## config.mk

```make
export PLATFORM = ihp-sg13g2
export DESIGN_NAME = vga_timing_driver
export DESIGN_NICKNAME = d
export VERILOG_FILES = /design/src/rtl/vga_timing_pkg.sv /design/src/rtl/vga_timing_driver_pixel_delay_line.sv /design/src/rtl/vga_timing_driver.sv
export SDC_FILE = /design/constraint.sdc
export NUM_CORES = 1
export LEC_CHECK = 0
export BUFFER_PORTS_ARGS = -buffer_cell sg13g2_buf_2
export CAP_MARGIN = 0
export CORE_MARGIN = 22
export CORE_UTILIZATION = 55
export CTS_CLUSTER_SIZE = 4
export DETAILED_ROUTE_END_ITERATION = 8
export MAX_ROUTING_LAYER = Metal4
export PLACE_DENSITY_LB_ADDON = 0.05
export SYNTH_ARGS = -nofsm -noshare
export SYNTH_HDL_FRONTEND = slang
export SYNTH_SLANG_ARGS = --single-unit
export TNS_END_PERCENT = 30
```

## constraint.sdc

```tcl
create_clock -name CLK_IN -period 1.6 [get_ports CLK_IN]
set_clock_uncertainty 0.1 [all_clocks]
set_input_delay 0.08 -clock CLK_IN [delete_from_list [all_inputs] [get_ports CLK_IN]]
set_output_delay 0.08 -clock CLK_IN [all_outputs]
set_load 0.005 [all_outputs]
```

## src/rtl/vga_timing_pkg.sv

```systemverilog
// Shared timing constants, RGB332 field positions and the window-compare helper
// for the 640x480@60 VGA display path.
package vga_timing_pkg;

  localparam int unsigned VGA_H_ACTIVE = 640;
  localparam int unsigned VGA_H_FP     = 16;
  localparam int unsigned VGA_H_SYNC   = 96;
  localparam int unsigned VGA_H_BP     = 48;
  localparam int unsigned VGA_H_TOTAL  = VGA_H_ACTIVE + VGA_H_FP + VGA_H_SYNC + VGA_H_BP;

  localparam int unsigned VGA_V_ACTIVE = 480;
  localparam int unsigned VGA_V_FP     = 10;
  localparam int unsigned VGA_V_SYNC   = 2;
  localparam int unsigned VGA_V_BP     = 33;
  localparam int unsigned VGA_V_TOTAL  = VGA_V_ACTIVE + VGA_V_FP + VGA_V_SYNC + VGA_V_BP;

  localparam int R_HI = 7;
  localparam int R_LO = 5;
  localparam int G_HI = 4;
  localparam int G_LO = 2;
  localparam int B_HI = 1;
  localparam int B_LO = 0;

  // True when cnt lies in [start, start+len-1]; a zero length never matches.
  function automatic logic in_window(input logic [9:0] cnt,
                                     input int unsigned start,
                                     input int unsigned len);
    int unsigned c;
    c = {22'd0, cnt};
    return (c >= start) && (c < start + len);
  endfunction

endpackage

```

## src/rtl/vga_timing_driver_pixel_delay_line.sv

```systemverilog
// Pixel-tick gated shift register; used to hold the raw act/hs/vs flags back
// until the matching colour arrives from the pattern generator.
module pixel_delay_line #(
  parameter int WIDTH = 3,
  parameter int DEPTH = 1
) (
  input  logic             clk,
  input  logic             rst,
  input  logic             pe,
  input  logic [WIDTH-1:0] d,
  output logic [WIDTH-1:0] q
);

  generate
    if (DEPTH == 0) begin : g_pass
      assign q = d;
    end else begin : g_shift
      logic [WIDTH-1:0] stages [DEPTH];

      // Flushing to zero means "blank, no sync" for the flags carried here.
      always_ff @(posedge clk) begin
        if (rst) begin
          for (int i = 0; i < DEPTH; i++) stages[i] <= '0;
        end else if (pe) begin
          stages[0] <= d;
          for (int i = 1; i < DEPTH; i++) stages[i] <= stages[i-1];
        end
      end

      assign q = stages[DEPTH-1];
    end
  endgenerate

endmodule

```

## src/rtl/vga_timing_driver.sv

```systemverilog
// VGA timing generator and pin driver: issues x/y to the pattern generator,
// takes back RGB332 colour and drives sync-aligned colour to the DAC pins.
module vga_timing_driver
  import vga_timing_pkg::*;
#(
  parameter int          CLK_DIV     = 4,
  parameter int unsigned H_ACTIVE    = VGA_H_ACTIVE,
  parameter int unsigned H_FP        = VGA_H_FP,
  parameter int unsigned H_SYNC      = VGA_H_SYNC,
  parameter int unsigned H_BP        = VGA_H_BP,
  parameter int unsigned V_ACTIVE    = VGA_V_ACTIVE,
  parameter int unsigned V_FP        = VGA_V_FP,
  parameter int unsigned V_SYNC      = VGA_V_SYNC,
  parameter int unsigned V_BP        = VGA_V_BP,
  parameter bit          SYNC_POL    = 1'b0,
  parameter int          PIX_LATENCY = 1
) (
  input  logic       CLK_IN,
  input  logic       RST_IN,
  input  logic [7:0] memRGB,
  output logic [9:0] x,
  output logic [9:0] y,
  output logic       FRAME_CLOCK,
  output logic       VGA_HS,
  output logic       VGA_VS,
  output logic [2:0] VGA_R,
  output logic [2:0] VGA_G,
  output logic [1:0] VGA_B,
  output logic       ACTIVE
);

  localparam int unsigned H_TOTAL = H_ACTIVE + H_FP + H_SYNC + H_BP;
  localparam int unsigned V_TOTAL = V_ACTIVE + V_FP + V_SYNC + V_BP;
  localparam logic [9:0]  H_LAST  = 10'(H_TOTAL - 1);
  localparam logic [9:0]  V_LAST  = 10'(V_TOTAL - 1);

  logic       pe;
  logic [9:0] x_next;
  logic [9:0] y_next;
  logic       act_raw;
  logic       hs_raw;
  logic       vs_raw;
  logic [2:0] dly_q;
  logic       dly_act;
  logic       dly_hs;
  logic       dly_vs;

  generate
    if (CLK_DIV <= 1) begin : g_no_div
      assign pe = 1'b1;
    end else begin : g_div
      localparam int              DIV_W    = $clog2(CLK_DIV);
      localparam logic [DIV_W-1:0] DIV_LAST = DIV_W'(CLK_DIV - 1);
      logic [DIV_W-1:0] div;

      always_ff @(posedge CLK_IN) begin
        if (RST_IN) begin
          div <= '0;
        end else if (div == DIV_LAST) begin
          div <= '0;
        end else begin
          div <= div + 1'b1;
        end
      end

      assign pe = (div == DIV_LAST);
    end
  endgenerate

  always_comb begin
    x_next = x + 10'd1;
    y_next = y;
    if (x == H_LAST) begin
      x_next = '0;
      y_next = (y == V_LAST) ? '0 : y + 10'd1;
    end
  end

  // FRAME_CLOCK is computed from the next y so it rises together with y = V_ACTIVE.
  always_ff @(posedge CLK_IN) begin
    if (RST_IN) begin
      x           <= '0;
      y           <= '0;
      FRAME_CLOCK <= 1'b0;
    end else if (pe) begin
      x           <= x_next;
      y           <= y_next;
      FRAME_CLOCK <= (y_next == 10'(V_ACTIVE));
    end
  end

  assign act_raw = in_window(x, 0, H_ACTIVE) && in_window(y, 0, V_ACTIVE);
  assign hs_raw  = in_window(x, H_ACTIVE + H_FP, H_SYNC);
  assign vs_raw  = in_window(y, V_ACTIVE + V_FP, V_SYNC);

  pixel_delay_line #(
    .WIDTH(3),
    .DEPTH(PIX_LATENCY)
  ) u_delay (
    .clk(CLK_IN),
    .rst(RST_IN),
    .pe (pe),
    .d  ({act_raw, hs_raw, vs_raw}),
    .q  (dly_q)
  );

  assign {dly_act, dly_hs, dly_vs} = dly_q;

  // Colour is forced black outside the visible area so porches stay at 0 V.
  always_ff @(posedge CLK_IN) begin
    if (RST_IN) begin
      VGA_R  <= '0;
      VGA_G  <= '0;
      VGA_B  <= '0;
      ACTIVE <= 1'b0;
      VGA_HS <= ~SYNC_POL;
      VGA_VS <= ~SYNC_POL;
    end else if (pe) begin
      ACTIVE <= dly_act;
      VGA_HS <= dly_hs ? SYNC_POL : ~SYNC_POL;
      VGA_VS <= dly_vs ? SYNC_POL : ~SYNC_POL;
      if (dly_act) begin
        VGA_R <= memRGB[R_HI:R_LO];
        VGA_G <= memRGB[G_HI:G_LO];
        VGA_B <= memRGB[B_HI:B_LO];
      end else begin
        VGA_R <= '0;
        VGA_G <= '0;
        VGA_B <= '0;
      end
    end
  end

endmodule

```

## ihp-sg13g2_excerpts/config.mk

```make
# Excerpt of ihp-sg13g2/config.mk
# The design's config.mk overrides what is set with ?=.
export DONT_USE_CELLS += \
sg13g2_lgcp_1 \
sg13g2_sighold \
sg13g2_slgcp_1 \
sg13g2_dfrbp_2
export IO_PLACER_V ?= Metal2
export IO_PLACER_H ?= Metal3
export MIN_ROUTING_LAYER    ?= Metal2
export MAX_ROUTING_LAYER    ?= Metal5
```

## ihp-sg13g2_excerpts/tech.lef

```lef
# Excerpt of ihp-sg13g2/lef/sg13g2_tech.lef
LAYER Metal1
  TYPE ROUTING ;
  DIRECTION HORIZONTAL ;
  PITCH 0.42 ;
  WIDTH 0.16 ;
END Metal1
LAYER Metal2
  TYPE ROUTING ;
  DIRECTION VERTICAL ;
  PITCH 0.48 ;
  WIDTH 0.20 ;
END Metal2
LAYER Metal3
  TYPE ROUTING ;
  DIRECTION HORIZONTAL ;
  PITCH 0.42 ;
  WIDTH 0.20 ;
END Metal3
LAYER Metal4
  TYPE ROUTING ;
  DIRECTION VERTICAL ;
  PITCH 0.48 ;
  WIDTH 0.20 ;
END Metal4
LAYER Metal5
  TYPE ROUTING ;
  DIRECTION HORIZONTAL ;
  PITCH 0.42 ;
  WIDTH 0.20 ;
END Metal5
# Excerpt of ihp-sg13g2/lef/sg13g2_stdcell.lef
SITE CoreSite
  CLASS CORE ;
  SIZE 0.48 BY 3.78 ;
END CoreSite
```

## ihp-sg13g2_excerpts/setRC.tcl

```tcl
# Excerpt of ihp-sg13g2/setRC.tcl
# Resistance in kohm and capacitance in pF, per um of wire. Final timing uses extracted values instead.
set_layer_rc -layer Metal2 -resistance 2.53519E-03 -capacitance 1.69121E-04
set_layer_rc -layer Metal3 -resistance 1.54329E-03 -capacitance 1.82832E-04
set_layer_rc -layer Metal4 -resistance 6.31424E-04 -capacitance 1.66454E-04
set_layer_rc -layer Metal5 -resistance 6.84051E-04 -capacitance 8.57431E-05
set_wire_rc -signal -resistance 2.07259E-03 -capacitance 1.73072E-04
set_wire_rc -clock -resistance 2.48603E-03 -capacitance 1.44812E-04
```

## ihp-sg13g2_excerpts/cells.lib

```liberty
/* An excerpt, not the whole library; the values are those that the flow read. It holds, for a
   selection of cell families, the type with the most instances after synthesis of run 1. It also
   covers part of the worst setup path after synthesis of run 1. Some of that path's arcs have their
   delay table, with only the index points near the path's slews and loads. Of an arc's conditions,
   only those that set its delay on the path are kept. The other tables are samples, cut to their
   first index points. Everything else is left out. */
/* ihp-sg13g2/lib/sg13g2_stdcell_typ_1p20V_25C.lib */
library (sg13g2_stdcell_typ_1p20V_25C) {
  delay_model : table_lookup;
  capacitive_load_unit (1,pf);
  leakage_power_unit : "1pW";
  time_unit : "1ns";
  voltage_unit : "1V";
  nom_temperature : 25;
  nom_voltage : 1.2;
  operating_conditions (sg13g2_stdcell_typ_1p20V_25C) {
    process : 1;
    temperature : 25;
    voltage : 1.2;
  }
  power_lut_template (POWER_7x7ds1) {
    variable_1 : input_transition_time;
    variable_2 : total_output_net_capacitance;
  }
  lu_table_template (TIMING_DELAY_7x7ds1) {
    variable_1 : input_net_transition;
    variable_2 : total_output_net_capacitance;
  }
  power_lut_template (passive_POWER_7x1ds1) {
    variable_1 : input_transition_time;
  }
  cell (sg13g2_a21o_1) {
    area : 12.7008;
    pin (X) {
      direction : "output";
      function : "((A1*A2)+B1)";
      timing () {
        related_pin : "A1";
        timing_sense : positive_unate;
        timing_type : combinational;
        when : "!B1";
        cell_fall (TIMING_DELAY_7x7ds1) {
          index_1 ("0.0186, 0.0966");
          index_2 ("0.001, 0.0234, 0.039");
          values ( \
            "0.0920313, 0.15567, 0.191379", \
            "0.121914, 0.18623, 0.222115" \
          );
        }
      }
    }
    pin (A1) {
      direction : "input";
      capacitance : 0.00271758;
      rise_capacitance : 0.00270998;
      fall_capacitance : 0.00272519;
    }
    pin (A2) {
      direction : "input";
      capacitance : 0.00280734;
      rise_capacitance : 0.00285139;
      fall_capacitance : 0.00276328;
    }
    pin (B1) {
      direction : "input";
      capacitance : 0.00263163;
      rise_capacitance : 0.00269596;
      fall_capacitance : 0.00256731;
    }
  }
  cell (sg13g2_and4_1) {
    area : 14.5152;
    pin (X) {
      direction : "output";
      function : "(A*B*C*D)";
      timing () {
        related_pin : "C";
        timing_sense : positive_unate;
        timing_type : combinational;
        cell_rise (TIMING_DELAY_7x7ds1) {
          index_1 ("0.0186, 0.0966, 0.174");
          index_2 ("0.001, 0.0234");
          values ( \
            "0.135677, 0.218892", \
            "0.163985, 0.247489", \
            "0.185561, 0.270213" \
          );
        }
      }
    }
    pin (A) {
      direction : "input";
      capacitance : 0.00236977;
      rise_capacitance : 0.0023564;
      fall_capacitance : 0.00238314;
    }
    pin (B) {
      direction : "input";
      capacitance : 0.00249579;
      rise_capacitance : 0.00253026;
      fall_capacitance : 0.00246131;
    }
    pin (C) {
      direction : "input";
      capacitance : 0.00249119;
      rise_capacitance : 0.00253497;
      fall_capacitance : 0.00244741;
    }
    pin (D) {
      direction : "input";
      capacitance : 0.00249915;
      rise_capacitance : 0.00255237;
      fall_capacitance : 0.00244592;
    }
  }
  cell (sg13g2_dfrbpq_1) {
    area : 48.9888;
    cell_leakage_power : 510.516;
    pin (Q) {
      direction : "output";
      function : "IQ";
      timing () {
        related_pin : "CLK";
        timing_sense : non_unate;
        timing_type : rising_edge;
        cell_rise (TIMING_DELAY_7x7ds1) {
          index_1 ("0.0186, 0.0966");
          index_2 ("0.001, 0.0234");
          values ( \
            "0.156312, 0.221556", \
            "0.193883, 0.259702" \
          );
        }
      }
    }
    pin (CLK) {
      direction : "input";
      capacitance : 0.00276968;
      rise_capacitance : 0.00296935;
      fall_capacitance : 0.00253673;
      internal_power () {
        rise_power (passive_POWER_7x1ds1) {
          index_1 ("0.0186, 0.0966, 0.174");
          values ( \
            "0.0110468, 0.0106605, 0.0106869" \
          );
        }
      }
    }
    pin (D) {
      direction : "input";
      capacitance : 0.00141962;
      rise_capacitance : 0.00140953;
      fall_capacitance : 0.00142972;
    }
    pin (RESET_B) {
      direction : "input";
      capacitance : 0.00508666;
      rise_capacitance : 0.00509659;
      fall_capacitance : 0.00507838;
    }
    ff (IQ,IQN) {
      clear : "RESET_B'";
      clocked_on : "CLK";
      next_state : "D";
    }
  }
  cell (sg13g2_nand2_1) {
    area : 7.2576;
    cell_leakage_power : 81.2456;
    pin (Y) {
      direction : "output";
      function : "!(A*B)";
      internal_power () {
        related_pin : "B";
        rise_power (POWER_7x7ds1) {
          index_1 ("0.0186, 0.0966, 0.174");
          index_2 ("0.001, 0.0234");
          values ( \
            "0.00191815, 0.00206323", \
            "0.00176814, 0.00192937", \
            "0.00188254, 0.00186873" \
          );
        }
      }
    }
    pin (A) {
      direction : "input";
      capacitance : 0.00288593;
      rise_capacitance : 0.00292764;
      fall_capacitance : 0.00284422;
    }
    pin (B) {
      direction : "input";
      capacitance : 0.00297812;
      rise_capacitance : 0.00309603;
      fall_capacitance : 0.0028602;
    }
  }
  cell (sg13g2_nand4_1) {
    area : 10.8864;
    pin (Y) {
      direction : "output";
      function : "!(A*B*C*D)";
      timing () {
        related_pin : "D";
        timing_sense : negative_unate;
        timing_type : combinational;
        cell_fall (TIMING_DELAY_7x7ds1) {
          index_1 ("0.0186, 0.0966");
          index_2 ("0.001, 0.0234, 0.039");
          values ( \
            "0.0829563, 0.26089, 0.383439", \
            "0.108794, 0.289985, 0.412895" \
          );
        }
      }
    }
    pin (A) {
      direction : "input";
      capacitance : 0.00287103;
      rise_capacitance : 0.00290247;
      fall_capacitance : 0.00283958;
    }
    pin (B) {
      direction : "input";
      capacitance : 0.00301034;
      rise_capacitance : 0.00310698;
      fall_capacitance : 0.00291369;
    }
    pin (C) {
      direction : "input";
      capacitance : 0.00302907;
      rise_capacitance : 0.00313842;
      fall_capacitance : 0.00291972;
    }
    pin (D) {
      direction : "input";
      capacitance : 0.00299934;
      rise_capacitance : 0.00312127;
      fall_capacitance : 0.00287742;
    }
  }
  cell (sg13g2_nor2_1) {
    area : 7.2576;
    cell_leakage_power : 82.9235;
    pin (Y) {
      direction : "output";
      function : "!(A+B)";
    }
    pin (A) {
      direction : "input";
      capacitance : 0.00304068;
      rise_capacitance : 0.00301218;
      fall_capacitance : 0.00306918;
    }
    pin (B) {
      direction : "input";
      capacitance : 0.00291906;
      rise_capacitance : 0.00299277;
      fall_capacitance : 0.00284534;
    }
  }
  cell (sg13g2_nor4_2) {
    area : 21.7728;
    pin (Y) {
      direction : "output";
      function : "!(A+B+C+D)";
      timing () {
        related_pin : "B";
        timing_sense : negative_unate;
        timing_type : combinational;
        cell_rise (TIMING_DELAY_7x7ds1) {
          index_1 ("0.174, 0.3294");
          index_2 ("0.001, 0.0468");
          values ( \
            "0.148284, 0.429142", \
            "0.171035, 0.469407" \
          );
        }
      }
    }
    pin (A) {
      direction : "input";
      capacitance : 0.00575888;
      rise_capacitance : 0.00569235;
      fall_capacitance : 0.0058254;
    }
    pin (B) {
      direction : "input";
      capacitance : 0.00571716;
      rise_capacitance : 0.00569981;
      fall_capacitance : 0.0057345;
    }
    pin (C) {
      direction : "input";
      capacitance : 0.00567206;
      rise_capacitance : 0.00570015;
      fall_capacitance : 0.00564397;
    }
    pin (D) {
      direction : "input";
      capacitance : 0.00553397;
      rise_capacitance : 0.00571868;
      fall_capacitance : 0.00534926;
    }
  }
  cell (sg13g2_o21ai_1) {
    area : 9.072;
    pin (Y) {
      direction : "output";
      function : "!((A1+A2)*B1)";
      timing () {
        related_pin : "A2";
        timing_sense : negative_unate;
        timing_type : combinational;
        cell_fall (TIMING_DELAY_7x7ds1) {
          index_1 ("0.0966, 0.174, 0.3294");
          index_2 ("0.001, 0.0234");
          values ( \
            "0.0625656, 0.168741", \
            "0.0752713, 0.197652", \
            "0.0903018, 0.244209" \
          );
        }
      }
    }
    pin (A1) {
      direction : "input";
      capacitance : 0.00337155;
      rise_capacitance : 0.00346418;
      fall_capacitance : 0.00327892;
    }
    pin (A2) {
      direction : "input";
      capacitance : 0.0033406;
      rise_capacitance : 0.00352754;
      fall_capacitance : 0.00315366;
    }
    pin (B1) {
      direction : "input";
      capacitance : 0.00320963;
      rise_capacitance : 0.00329962;
      fall_capacitance : 0.00311964;
    }
  }
}
```

After elaboration in Yosys (flattened, before gate mapping):

Memories as Yosys holds them, arrays and structs flattened.
Cells that the tools add are included.

* register bits: 34
* memory bits (writable): 3
* input bits: 10
* memories: 1

* add/sub/neg operators: 3
* $lt $le $gt $ge: 6
* eq/ne operators: 4
* muxes and demuxes: 15
* reductions and logical operators: 5

Memory list
* u_delay.g_shift.stages: depth 1, width 3, rd ports 1, clocked after Yosys merged registers in 0, write ports 1, RTL line vga_timing_driver_pixel_delay_line.sv:18 `logic [WIDTH-1:0] stages [DEPTH];`

Operators by type and width (count)
* $mux 10: 3
* $add 10x1->10 const B: 2
* $eq 10x10->1 const B: 2
* $lt 10x10->1 const B: 2
* $lt 10x9->1 const B: 2
* $eq 10x9->1 const B: 1
* $ge 10x10->1 const B: 1
* $ge 10x9->1 const B: 1
* $mux 3: 3
* $mux 1: 8
* $logic_and 1x1->1: 3
* $reduce_or 3->1: 1
* $add 2x1->2 const B: 1
* $eq 2x2->1 const B: 1
* $mux 2: 1
* $reduce_or 2->1: 1

Depth between registers and ports, before layout:

Gate-level depths: netlist of run 1.

* depth after elaboration: 6
* mapped depth: 7

By module:

From an unflattened synthesis of run 1, not the netlist that was laid out.

* cells, all modules: 206
* area, all modules: 3407.3 um^2

Modules (own cells, without submodules)
* vga_timing_driver: times used 1, cells each 193, area an instance 3176.9 um^2
* pixel_delay_line: times used 1, cells each 13, area an instance 230.4 um^2

Worst setup path before layout of run 1:

No wires, ideal clock.

* path type: register to register
* start: reg x[2]
* end: reg FRAME_CLOCK
* library setup time: 0.119 ns
* arrival: 1.007 ns
* data required time: 1.381 ns
* setup slack: 0.374 ns
* cell stages (with the launch flop): 6
* cell sequence: dfrbpq_1 and4_1 nand4_1 nor4_2 o21ai_1 a21o_1

* word-level cells in the longest chain between the ends: 3

RTL lines
* start: declaration: RTL line vga_timing_driver.sv:21 `output logic [9:0] x,`
* start signal: assignment: RTL line vga_timing_driver.sv:86 `x <= x_next;`
* $eq 10x10->1: RTL line vga_timing_driver.sv:73 `if (x == H_LAST) begin`
* $mux 10: RTL line vga_timing_driver.sv:73
* $eq 10x9->1: RTL line vga_timing_driver.sv:88 `FRAME_CLOCK <= (y_next == 10'(V_ACTIVE));`
* end signal: assignment: RTL line vga_timing_driver.sv:88
* end: declaration: RTL line vga_timing_driver.sv:23 `output logic FRAME_CLOCK,`

No other way between the ends.
A chain may end at the register's enable or synchronous reset.

Worst setup path after layout of run 1:

* start: reg x[8]
* end: reg FRAME_CLOCK

Same word-level chain as after synthesis.

Use of the excerpt's cells after synthesis of run 1:

Cells by type
* dfrbpq_1: count 37, area of all instances 1812.6 um^2
* nand2_1: count 28, area of all instances 203.2 um^2
* nor2_1: count 21, area of all instances 152.4 um^2
* o21ai_1: count 13, area of all instances 117.9 um^2
* nand4_1: count 11, area of all instances 119.8 um^2
* and4_1: count 4, area of all instances 58.1 um^2
* nor4_2: count 3, area of all instances 65.3 um^2
* a21o_1: count 2, area of all instances 25.4 um^2
* other types (23): count 99, area of all instances 1014.2 um^2
* total: count 218, area of all instances 3568.9 um^2

Worst setup path after synthesis of run 1, arc by arc:

No wires, ideal clock.

* path type: register to register
* clock arrival at the launching flip-flop: 0.0000 ns

Arc by arc
* dfrbpq_1: timing arc CLK to Q, edges rise to rise, input transition 0.0000 ns, fanout 5, load capacitance 0.0194 pF, arc delay 0.2009 ns, arrival at the output 0.2009 ns
* and4_1: timing arc C to X, edges rise to rise, input transition 0.0878 ns, fanout 2, load capacitance 0.0057 pF, arc delay 0.1782 ns, arrival at the output 0.3791 ns
* nand4_1: timing arc D to Y, edges rise to fall, input transition 0.0497 ns, fanout 5, load capacitance 0.0208 pF, arc delay 0.2521 ns, arrival at the output 0.6312 ns
* nor4_2: timing arc B to Y, edges fall to rise, input transition 0.2585 ns, fanout 2, load capacitance 0.0065 pF, arc delay 0.1956 ns, arrival at the output 0.8268 ns
* o21ai_1: timing arc A2 to Y, edges rise to fall, input transition 0.1341 ns, fanout 1, load capacitance 0.0027 pF, arc delay 0.0775 ns, arrival at the output 0.9043 ns
* a21o_1: timing arc A1 to X, edges fall to fall, input transition 0.0431 ns, fanout 1, load capacitance 0.0014 pF, arc delay 0.1026 ns, arrival at the output 1.0070 ns

* arrival: 1.0070 ns
* data required time: 1.3810 ns
* setup slack: 0.3740 ns

==> flow_metrics.py, run 1 <==
metrics = {
    "power_and_ir_drop": {
        "pwr-share-clk_pct": 24.1,
        "switching_power_uw": 254,
        "power_per_cell_area_nw_per_um2": 391,
        "p_seq_share_pct": 72.1,
        "p_comb_share_pct": 3.8,
        "switching_share_pct": 14.5,
        "p_leak_nw": 138,
        "p_int_mw": 1.49,
        "power.total_mw": 1.74,
        "ir_drop_v": 0.00385,
    },
    "logic_synthesis": {
        "syn_area_per_cell_um2": 16.4,
        "synth_comb_area_leader": "simple AND/OR/NAND/NOR gates",
        "synth_warnings": 1,
        "synth-simple-area-share_pct": 28.6,
        "synth_area_leaders": "dfrbpq_1 51%, nand2_1 5.7%, a21oi_1 4.8%",
        "synth.largest_area_cell": "dfrbpq_1",
        "ys_ff_latch": 37,
        "synthCells": 218,
        "yosysSeqAreaShare_pct": 50.8,
        "ys.flop_type": "dfrbpq_1",
        "yosysTopAreaCellShare_pct": 50.8,
        "synthMuxAreaShare_pct": 0.508,
        "synth_xor_area_share_pct": 5.29,
        "syn_area_um2": 3570,
        "yosysUniqueCellTypes": 31,
        "synth-compound-area-share_pct": 9.56,
    },
    "cells_and_area": {
        "n_antenna_cell": 0,
        "layout_common_cells": "41 x buf_2, 37 x dfrbpq_1, 37 x tiehi",
        "final_area_um2": 4460,
        "fin_cells": 318,
        "drive_above_1_share_pct": 17.6,
        "area_growth_syn_to_layout_pct": 25.0,
        "final_util_pct": 70.1,
        "final_common_cell": "buf_2",
        "nNetsFinal": 327,
    },
    "sta": {
        "holdWs_ns": 0.198,
        "min_period_ns": 1.40,
        "report.final.hold_viol_count": 0,
        "slew_headroom_pct": 86.2,
        "max_freq_ghz": 0.713,
        "slew_viol_final": 0,
        "fin_ws_ns": 0.198,
        "drv_fanout": 0,
        "rsz0062_at_grt": "false",
        "fin_crit_sh_pct": 87.6,
        "tightest_slew_ns": 0.346,
        "tns_ns": 0,
        "setup_viol": 0,
    },
    "routing": {
        "drt-metal2-wl_um": 3730,
        "wl_metal4_um": 267,
        "drc": 0,
        "drt_iter0_markers": 78,
        "firstDrtPassIters": 4,
        "vias": 1777,
        "routed_via_density": 5.59,
        "ant_nets": 0,
        "wire_per_inst_um": 21.5,
        "wl_metal3_um": 2830,
        "wl_um": 6820,
    },
    "hold_path": {
        "min-delay-path-class": "flop to flop",
    },
    "cts": {
        "htree_levels": 3,
        "cts_root_buf": "buf_4",
        "insertion_delay_ns": 0.22,
        "cts.repair.resized": 0,
        "tritoncts": "done",
        "cts_made_buffers": 9,
        "clk_pin_slew_ns": 0.04,
        "cts_buffer_depth": 2,
        "cts.sinks": 37,
    },
    "die": {
        "taps": 0,
        "die_h_um": 125,
        "dieArea_um2": 15500,
        "ios": 42,
        "dieWidth_um": 125,
        "start_util_pct": 56.1,
        "num_rows": 21,
        "core-area_um2": 6360,
    },
    "global_routing": {
        "grt_antenna_before_repair": 0,
        "grt_pass1_wl_um": 11100,
        "grt.total_usage_pct": 8.80,
        "grt_pass1_vias": 1833,
        "gr-total-overflow": 0,
        "grt_max_degree": 9,
    },
    "place": {
        "dp_hpwl_um": 5230,
        "placedCellCount": 297,
        "dp_slack_ns": 0.210,
        "gp_congestion": 0.623,
        "placed_cell_area_um2": 4170,
        "portBuffers": 41,
    },
    "worst_setup_path": {
        "worst_setup_path_end_kind": "flop",
        "critical_path_class": "flop to flop",
        "startpoint_type": "flop",
        "critPathRequiredTime_ns": 1.60,
        "worstPathMaxFanout": 8,
        "cp_data_arrival_time_ns": 1.41,
    },
    "flow_run": {
        "maxCapViolations": 0,
    },
    "outcome": {
        "outcome": "completed",
    },
}
-- state kept, by name (all words and copies together), names as in the netlist --
signal                  cells
ACTIVE                      1
FRAME_CLOCK                 1
VGA_B                       2
VGA_G                       3
VGA_HS                      1
VGA_R                       3
VGA_VS                      1
g_div.div                   2
u_delay.g_shift.stages      3
x                          10
y                          10
-- critical path, stage by stage, from the launching register on --
cell	delay (ns)
dfrbpq_1	0.26
nor2b_2	0.17
nand4_1	0.33
o21ai_1	0.17
a221oi_1	0.12
a21o_1	0.13
-- cell type report --
cell class,count,area [µm²]
multi-input cells,160,1570
clock buffers,9,131
fillers,320,1900
tie cells,37,269
inverters,7,38.1
clock inverters,3,16.3
repair buffers,65,628
flip-flops and latches,37,1810
-- per-layer routing --
metal / global-route usage [%] / share of wire, % / vias to the layer above
Metal3: 9.24 / 41 / 43
Metal1: - / - / 947
Metal4: 0.0912 / 3.9 / 0
Metal2: 16.9 / 55 / 787
Metal5: - / 0 / -
-- power groups by stage --
stage | Sequential, mW | Combinational [mW] | Clock (mW)
4_1_cts | 1.26 | 0.0639 | 0.434
5_1_grt | 1.26 | 0.0734 | 0.462
3_5_place_dp | 1.27 | 0.0506 | 0
6_report | 1.26 | 0.0662 | 0.421
2_1_floorplan | 1.27 | 0.0339 | 0
3_3_place_gp | 1.27 | 0.0502 | 0
-- repair_timing --
| item | in CTS | in global routing |
|---|---|---|
| setup buffers | 0 | 0 |
| hold buffers | 9 | 0 |
| endpoints found under the hold margin | 12 | 0 |
-- kinds of logic (layout without fill, tap and decap cells) --
family | count (synthesis) | after routing
AO/OA/AOI/OAI | 36 | 36
AND/OR/NAND/NOR | 110 | 110
multiplexers | 1 | 1
other | 1 | 37
XOR/XNOR | 13 | 13
buffers and inverters | 20 | 84
flip-flops | 37 | 37
-- cells in the mapped netlist, types with 3 or more instances --
cell type / instances
dfrbpq_1: 37
a21oi_1: 19
nor4_2: 3
and2_1: 3
buf_1: 8
xnor2_1: 8
nor3_1: 8
xor2_1: 5
nand3_1: 14
nor2_1: 21
o21ai_1: 13
nand4_1: 11
and4_1: 4
inv_1: 7
and3_1: 3
nor4_1: 5
nand2_1: 28
nand2b_1: 3
-- final timing paths --
path	startpoint	endpoint	slack (ns)	cells past startpoint
worst max-delay path	x[8]	FRAME_CLOCK	0.20	5
worst min-delay path	VGA_R[2]	VGA_R[2]	0.20	2
worst max register to register	x[8]	FRAME_CLOCK	0.20	5
worst min register to register	VGA_R[2]	VGA_R[2]	0.20	2
(Power assumes the default switching activity.)
==> run 2, diff against run 1 <==
CTS_BUF_LIST = sg13g2_buf_16   (was not set)
==> flow_metrics.py, run 2 (synthesis gave the netlist of run 1 again) <==
metrics = {
    "global_routing": {
        "grt_pass1_wl_um": 11000,
        "busiest_layer": "Metal2",
        "grt_use_metal3_pct": 9.42,
        "gr-total-overflow": 0,
        "grt.total_usage_pct": 8.86,
        "grt_util_metal2_pct": 17.0,
        "grt_max_degree": 9,
        "grt_antenna_before_repair": 0,
        "use_metal4_pct": 0,
        "grt_pass1_vias": 1800,
    },
    "cells_and_area": {
        "reg_top3": "x (10), y (10)",
        "drive_above_1_share_pct": 18.0,
        "area_growth_syn_to_layout_pct": 29.6,
        "n_antenna_cell": 0,
        "nNetsFinal": 320,
        "final_common_cell": "buf_2",
        "layout_common_cells": "41 x buf_2, 37 x dfrbpq_1, 37 x tiehi",
    },
    "sta": {
        "min_period_ns": 1.42,
        "report.final.hold_viol_count": 0,
        "tns_ns": 0,
        "tightest_slew_ns": 0.366,
        "setup_viol": 0,
        "slew_headroom_pct": 85.4,
        "max_freq_ghz": 0.706,
        "slew_viol_final": 0,
        "rsz0062_at_grt": "false",
        "drv_fanout": 0,
        "fin_crit_sh_pct": 88.5,
    },
    "worst_setup_path": {
        "startpoint_type": "flop",
        "critical_path_class": "flop to flop",
        "crit_end": "FRAME_CLOCK",
        "critPathRequiredTime_ns": 1.54,
        "worstPathMaxFanout": 8,
        "worst_setup_path_end_kind": "flop",
        "r2r-start": "x[8]",
        "cp_data_arrival_time_ns": 1.36,
        "timing.rr.end": "FRAME_CLOCK",
        "reg2reg_depth": 5,
        "rrSetupSlack_ns": 0.18,
        "crit_start": "x[8]",
    },
    "routing": {
        "firstDrtPassIters": 4,
        "wl_metal4_um": 234,
        "ant_nets": 0,
        "wl_metal3_um": 2820,
        "drc": 0,
        "wl_um": 6750,
        "drt-metal2-wl_um": 3700,
        "vias": 1743,
        "routed_via_density": 5.60,
        "drt_iter0_markers": 102,
        "wire_per_inst_um": 21.7,
    },
    "flow_run": {
        "maxCapViolations": 0,
    },
    "power_and_ir_drop": {
        "p_leak_nw": 135,
        "power_per_cell_area_nw_per_um2": 529,
        "power.total_mw": 2.45,
        "ir_drop_v": 0.00528,
    },
    "die": {
        "dieArea_um2": 15500,
        "num_rows": 21,
        "dieWidth_um": 125,
        "taps": 0,
        "die_h_um": 125,
        "core-area_um2": 6360,
        "ios": 42,
        "start_util_pct": 56.1,
    },
    "cts": {
        "cts_root_buf": "buf_16",
        "clk_pin_slew_ns": 0.02,
        "cts_setup_buffers": 0,
        "cts_buffer_depth": 2,
        "cts.repair.resized": 0,
        "postCtsHoldBufs": 2,
        "cts_made_buffers": 9,
        "htree_levels": 3,
        "insertion_delay_ns": 0.16,
        "tritoncts": "done",
        "cts.sinks": 37,
    },
    "hold_path": {
        "min-delay-path-class": "primary input to flop",
    },
    "place": {
        "portBuffers": 41,
        "dp_hpwl_um": 5230,
        "gp_congestion": 0.623,
    },
    "outcome": {
        "outcome": "completed",
    },
}
## run 2: cell count changes in the layout (fill, tap and decap cells not counted)
cell and delta:
buf_16 +9, dlygate4sd3_1 -7, buf_4 -9
## run 2: routing by layer
layer	up-vias	part of all wire (%)
Metal5	-	0
Metal4	0	3.5
Metal3	39	42
Metal2	770	55
Metal1	934	-
## run 2: stage by stage
stage	instances	util, %	hold slack [ns]	cell area, µm²	worst slack, ns
2_1_floorplan	254	-	0.0984	3830	0.374
3_3_place_gp	297	65.5	0.164	4170	0.201
3_5_place_dp	297	65.5	0.171	4170	0.210
4_1_cts	311	72.7	0.000333	4620	0.211
5_1_grt	311	72.7	0.0117	4620	0.0882
6_report	311	72.7	0.0112	4620	0.185
## run 2: worst min path at each step
stage,startpoint,to,slack [ns],cells after the start
after detailed placement,memRGB[6],VGA_R[1],0.17,3
final,memRGB[4],VGA_G[2],0.01,3
after floorplan,memRGB[0],VGA_B[0],0.1,2
after global routing,memRGB[0],VGA_B[0],0.01,3
after CTS,memRGB[4],VGA_G[2],0.0003,3
after global placement,memRGB[2],VGA_G[0],0.16,3
## run 2: worst max-delay path: stages, from the launching register on
cell	delay [ns]
dfrbpq_1	0.25
nor2b_2	0.18
nand4_1	0.35
o21ai_1	0.17
a221oi_1	0.12
a21o_1	0.13
## run 2: power by group
part,internal (mW),total [mW],switching (mW)
sequential,1.26,1.26,0.00597
combinational,0.0184,0.0556,0.0372
clock,0.821,1.13,0.307
total,2.10,2.45,0.350
## run 2: area by class of cell
cell class	count	area (µm²)
fillers	308	1740
inverters	7	38.1
flip-flops and latches	37	1810
multi-input cells	160	1570
repair buffers	58	513
tie cells	37	269
clock buffers	9	408
clock inverters	3	16.3
==> run 3, diff against run 2 <==
clock period = 1.4 ns   (was 1.6 ns; I/O delays follow)
==> flow_metrics.py, run 3 (synthesis gave the netlist of run 1 again) <==
metrics = {
    "power_and_ir_drop": {
        "ir_drop_v": 0.00706,
        "switching_power_uw": 402,
        "pwr-share-clk_pct": 46.1,
        "p_int_mw": 2.40,
        "power_per_cell_area_nw_per_um2": 589,
        "p_seq_share_pct": 51.5,
        "power.total_mw": 2.80,
        "p_leak_nw": 124,
        "p_comb_share_pct": 2.4,
        "switching_share_pct": 14.4,
    },
    "cts": {
        "cts_root_buf": "buf_16",
        "htree_levels": 3,
        "cts.sinks": 37,
        "tritoncts": "done",
        "cts_buffer_depth": 2,
        "clk_pin_slew_ns": 0.02,
        "insertion_delay_ns": 0.16,
        "cts.repair.resized": 0,
        "cts_made_buffers": 9,
    },
    "cells_and_area": {
        "multi_input_area_um2": 1570,
        "layout_common_cells": "41 x buf_2, 37 x dfrbpq_1, 37 x tiehi",
        "drive_above_1_share_pct": 17.5,
        "reg_top3": "x (10), y (10)",
        "n_antenna_cell": 0,
        "n_fill_cell": 324,
        "fin_cells": 326,
        "final_util_pct": 74.8,
        "final_area_um2": 4760,
        "area_growth_syn_to_layout_pct": 33.4,
        "final_common_cell": "buf_2",
        "nNetsFinal": 335,
        "ff_latch_area_um2": 1810,
    },
    "sta": {
        "slew_headroom_pct": 91.6,
        "tightest_slew_ns": 0.211,
        "rsz0062_at_grt": "false",
        "setup_viol": 0,
        "slew_viol_final": 0,
        "drv_fanout": 0,
        "report.final.hold_viol_count": 0,
        "fin_crit_sh_pct": 96.8,
        "min_period_ns": 1.36,
        "max_freq_ghz": 0.738,
        "tns_ns": 0,
    },
    "worst_setup_path": {
        "critPathRequiredTime_ns": 1.34,
        "startpoint_type": "flop",
        "worstPathMaxFanout": 5,
        "critical_path_class": "flop to flop",
        "rrSetupSlack_ns": 0.04,
        "cp_data_arrival_time_ns": 1.30,
        "worst_setup_path_end_kind": "flop",
    },
    "routing": {
        "vias": 1803,
        "routed_via_density": 5.53,
        "firstDrtPassIters": 4,
        "wl_um": 7060,
        "wire_per_inst_um": 21.6,
        "drt_iter0_markers": 125,
        "drt-metal2-wl_um": 3910,
        "wl_metal3_um": 2890,
        "wl_metal4_um": 249,
        "drc": 0,
        "ant_nets": 0,
    },
    "die": {
        "start_util_pct": 56.1,
        "ios": 42,
        "die_h_um": 125,
        "dieArea_um2": 15500,
        "num_rows": 21,
        "dieWidth_um": 125,
        "taps": 0,
        "core-area_um2": 6360,
    },
    "flow_run": {
        "maxCapViolations": 0,
    },
    "place": {
        "gp_congestion": 0.617,
        "portBuffers": 41,
        "dp_hpwl_um": 5400,
        "placed_cell_area_um2": 4250,
        "placedCellCount": 309,
    },
    "hold_path": {
        "min-delay-path-class": "primary input to flop",
    },
    "global_routing": {
        "grt_max_degree": 9,
        "grt.total_usage_pct": 9.07,
        "grt_antenna_before_repair": 0,
        "gr-total-overflow": 0,
        "grt_pass1_wl_um": 11500,
        "grt_pass1_vias": 1867,
    },
    "outcome": {
        "outcome": "completed",
    },
}
==> run 3: cell types whose count changed in the layout (fill, tap and decap cells not counted) <==
cell,before,now
buf_1,15,27
dlygate4sd3_1,2,4
buf_4,0,1
==> run 3: metrics by stage <==
step	hold WS (ns)	setup WS, ns
2_1_floorplan	0.0884	0.174
3_3_place_gp	0.157	0.143
3_5_place_dp	0.161	0.0872
4_1_cts	0.00317	0.0762
5_1_grt	0.00611	0.00114
6_report	0.00864	0.0448
==> run 3: worst paths after layout <==
kind	cells past startpoint	startpoint	to
min reg2reg	2	u_delay.g_shift.stages[0][0]	u_delay.g_shift.stages[0][0]
min	3	memRGB[7]	VGA_R[2]
max reg2reg	5	x[1]	FRAME_CLOCK
max	5	x[1]	FRAME_CLOCK
==> run 3: metal layers <==
layer,GRT usage (%),up-vias,part of all wire (%)
Metal5,-,-,0
Metal4,0.122,0,3.5
Metal3,9.29,46,41
Metal2,17.7,786,55
Metal1,-,971,-
==> run 3: worst max-delay path, cell delays in order, from the launching register on <==
cell      delay, ns
dfrbpq_1       0.23
and4_1         0.19
and4_1         0.24
nand4_1        0.16
a221oi_1       0.19
a21o_1         0.13
==> run 3: what timing repair did <==
action / in CTS / in global routing
hold buffers: 4 / 0
setup buffers: 0 / 1
endpoints found under the hold margin: 4 / 0
endpoints found under the setup margin: 0 / 3
==> run 3: cell type report <==
cell class              instances  share of cell area (%)
repair buffers                 73                    13.6
inverters                       7                   0.801
multi-input cells             160                    32.9
tie cells                      37                    5.64
flip-flops and latches         37                    38.1
clock buffers                   9                    8.58
clock inverters                 3                   0.343
==> run 3: power by group through the flow <==
stage	sequential (mW)	combinational [mW]	clock, mW
floorplan	1.45	0.0388	0
global placement	1.45	0.0583	0
detailed placement	1.45	0.0584	0
CTS	1.44	0.0661	1.31
global route	1.44	0.0756	1.34
finish	1.44	0.0674	1.29
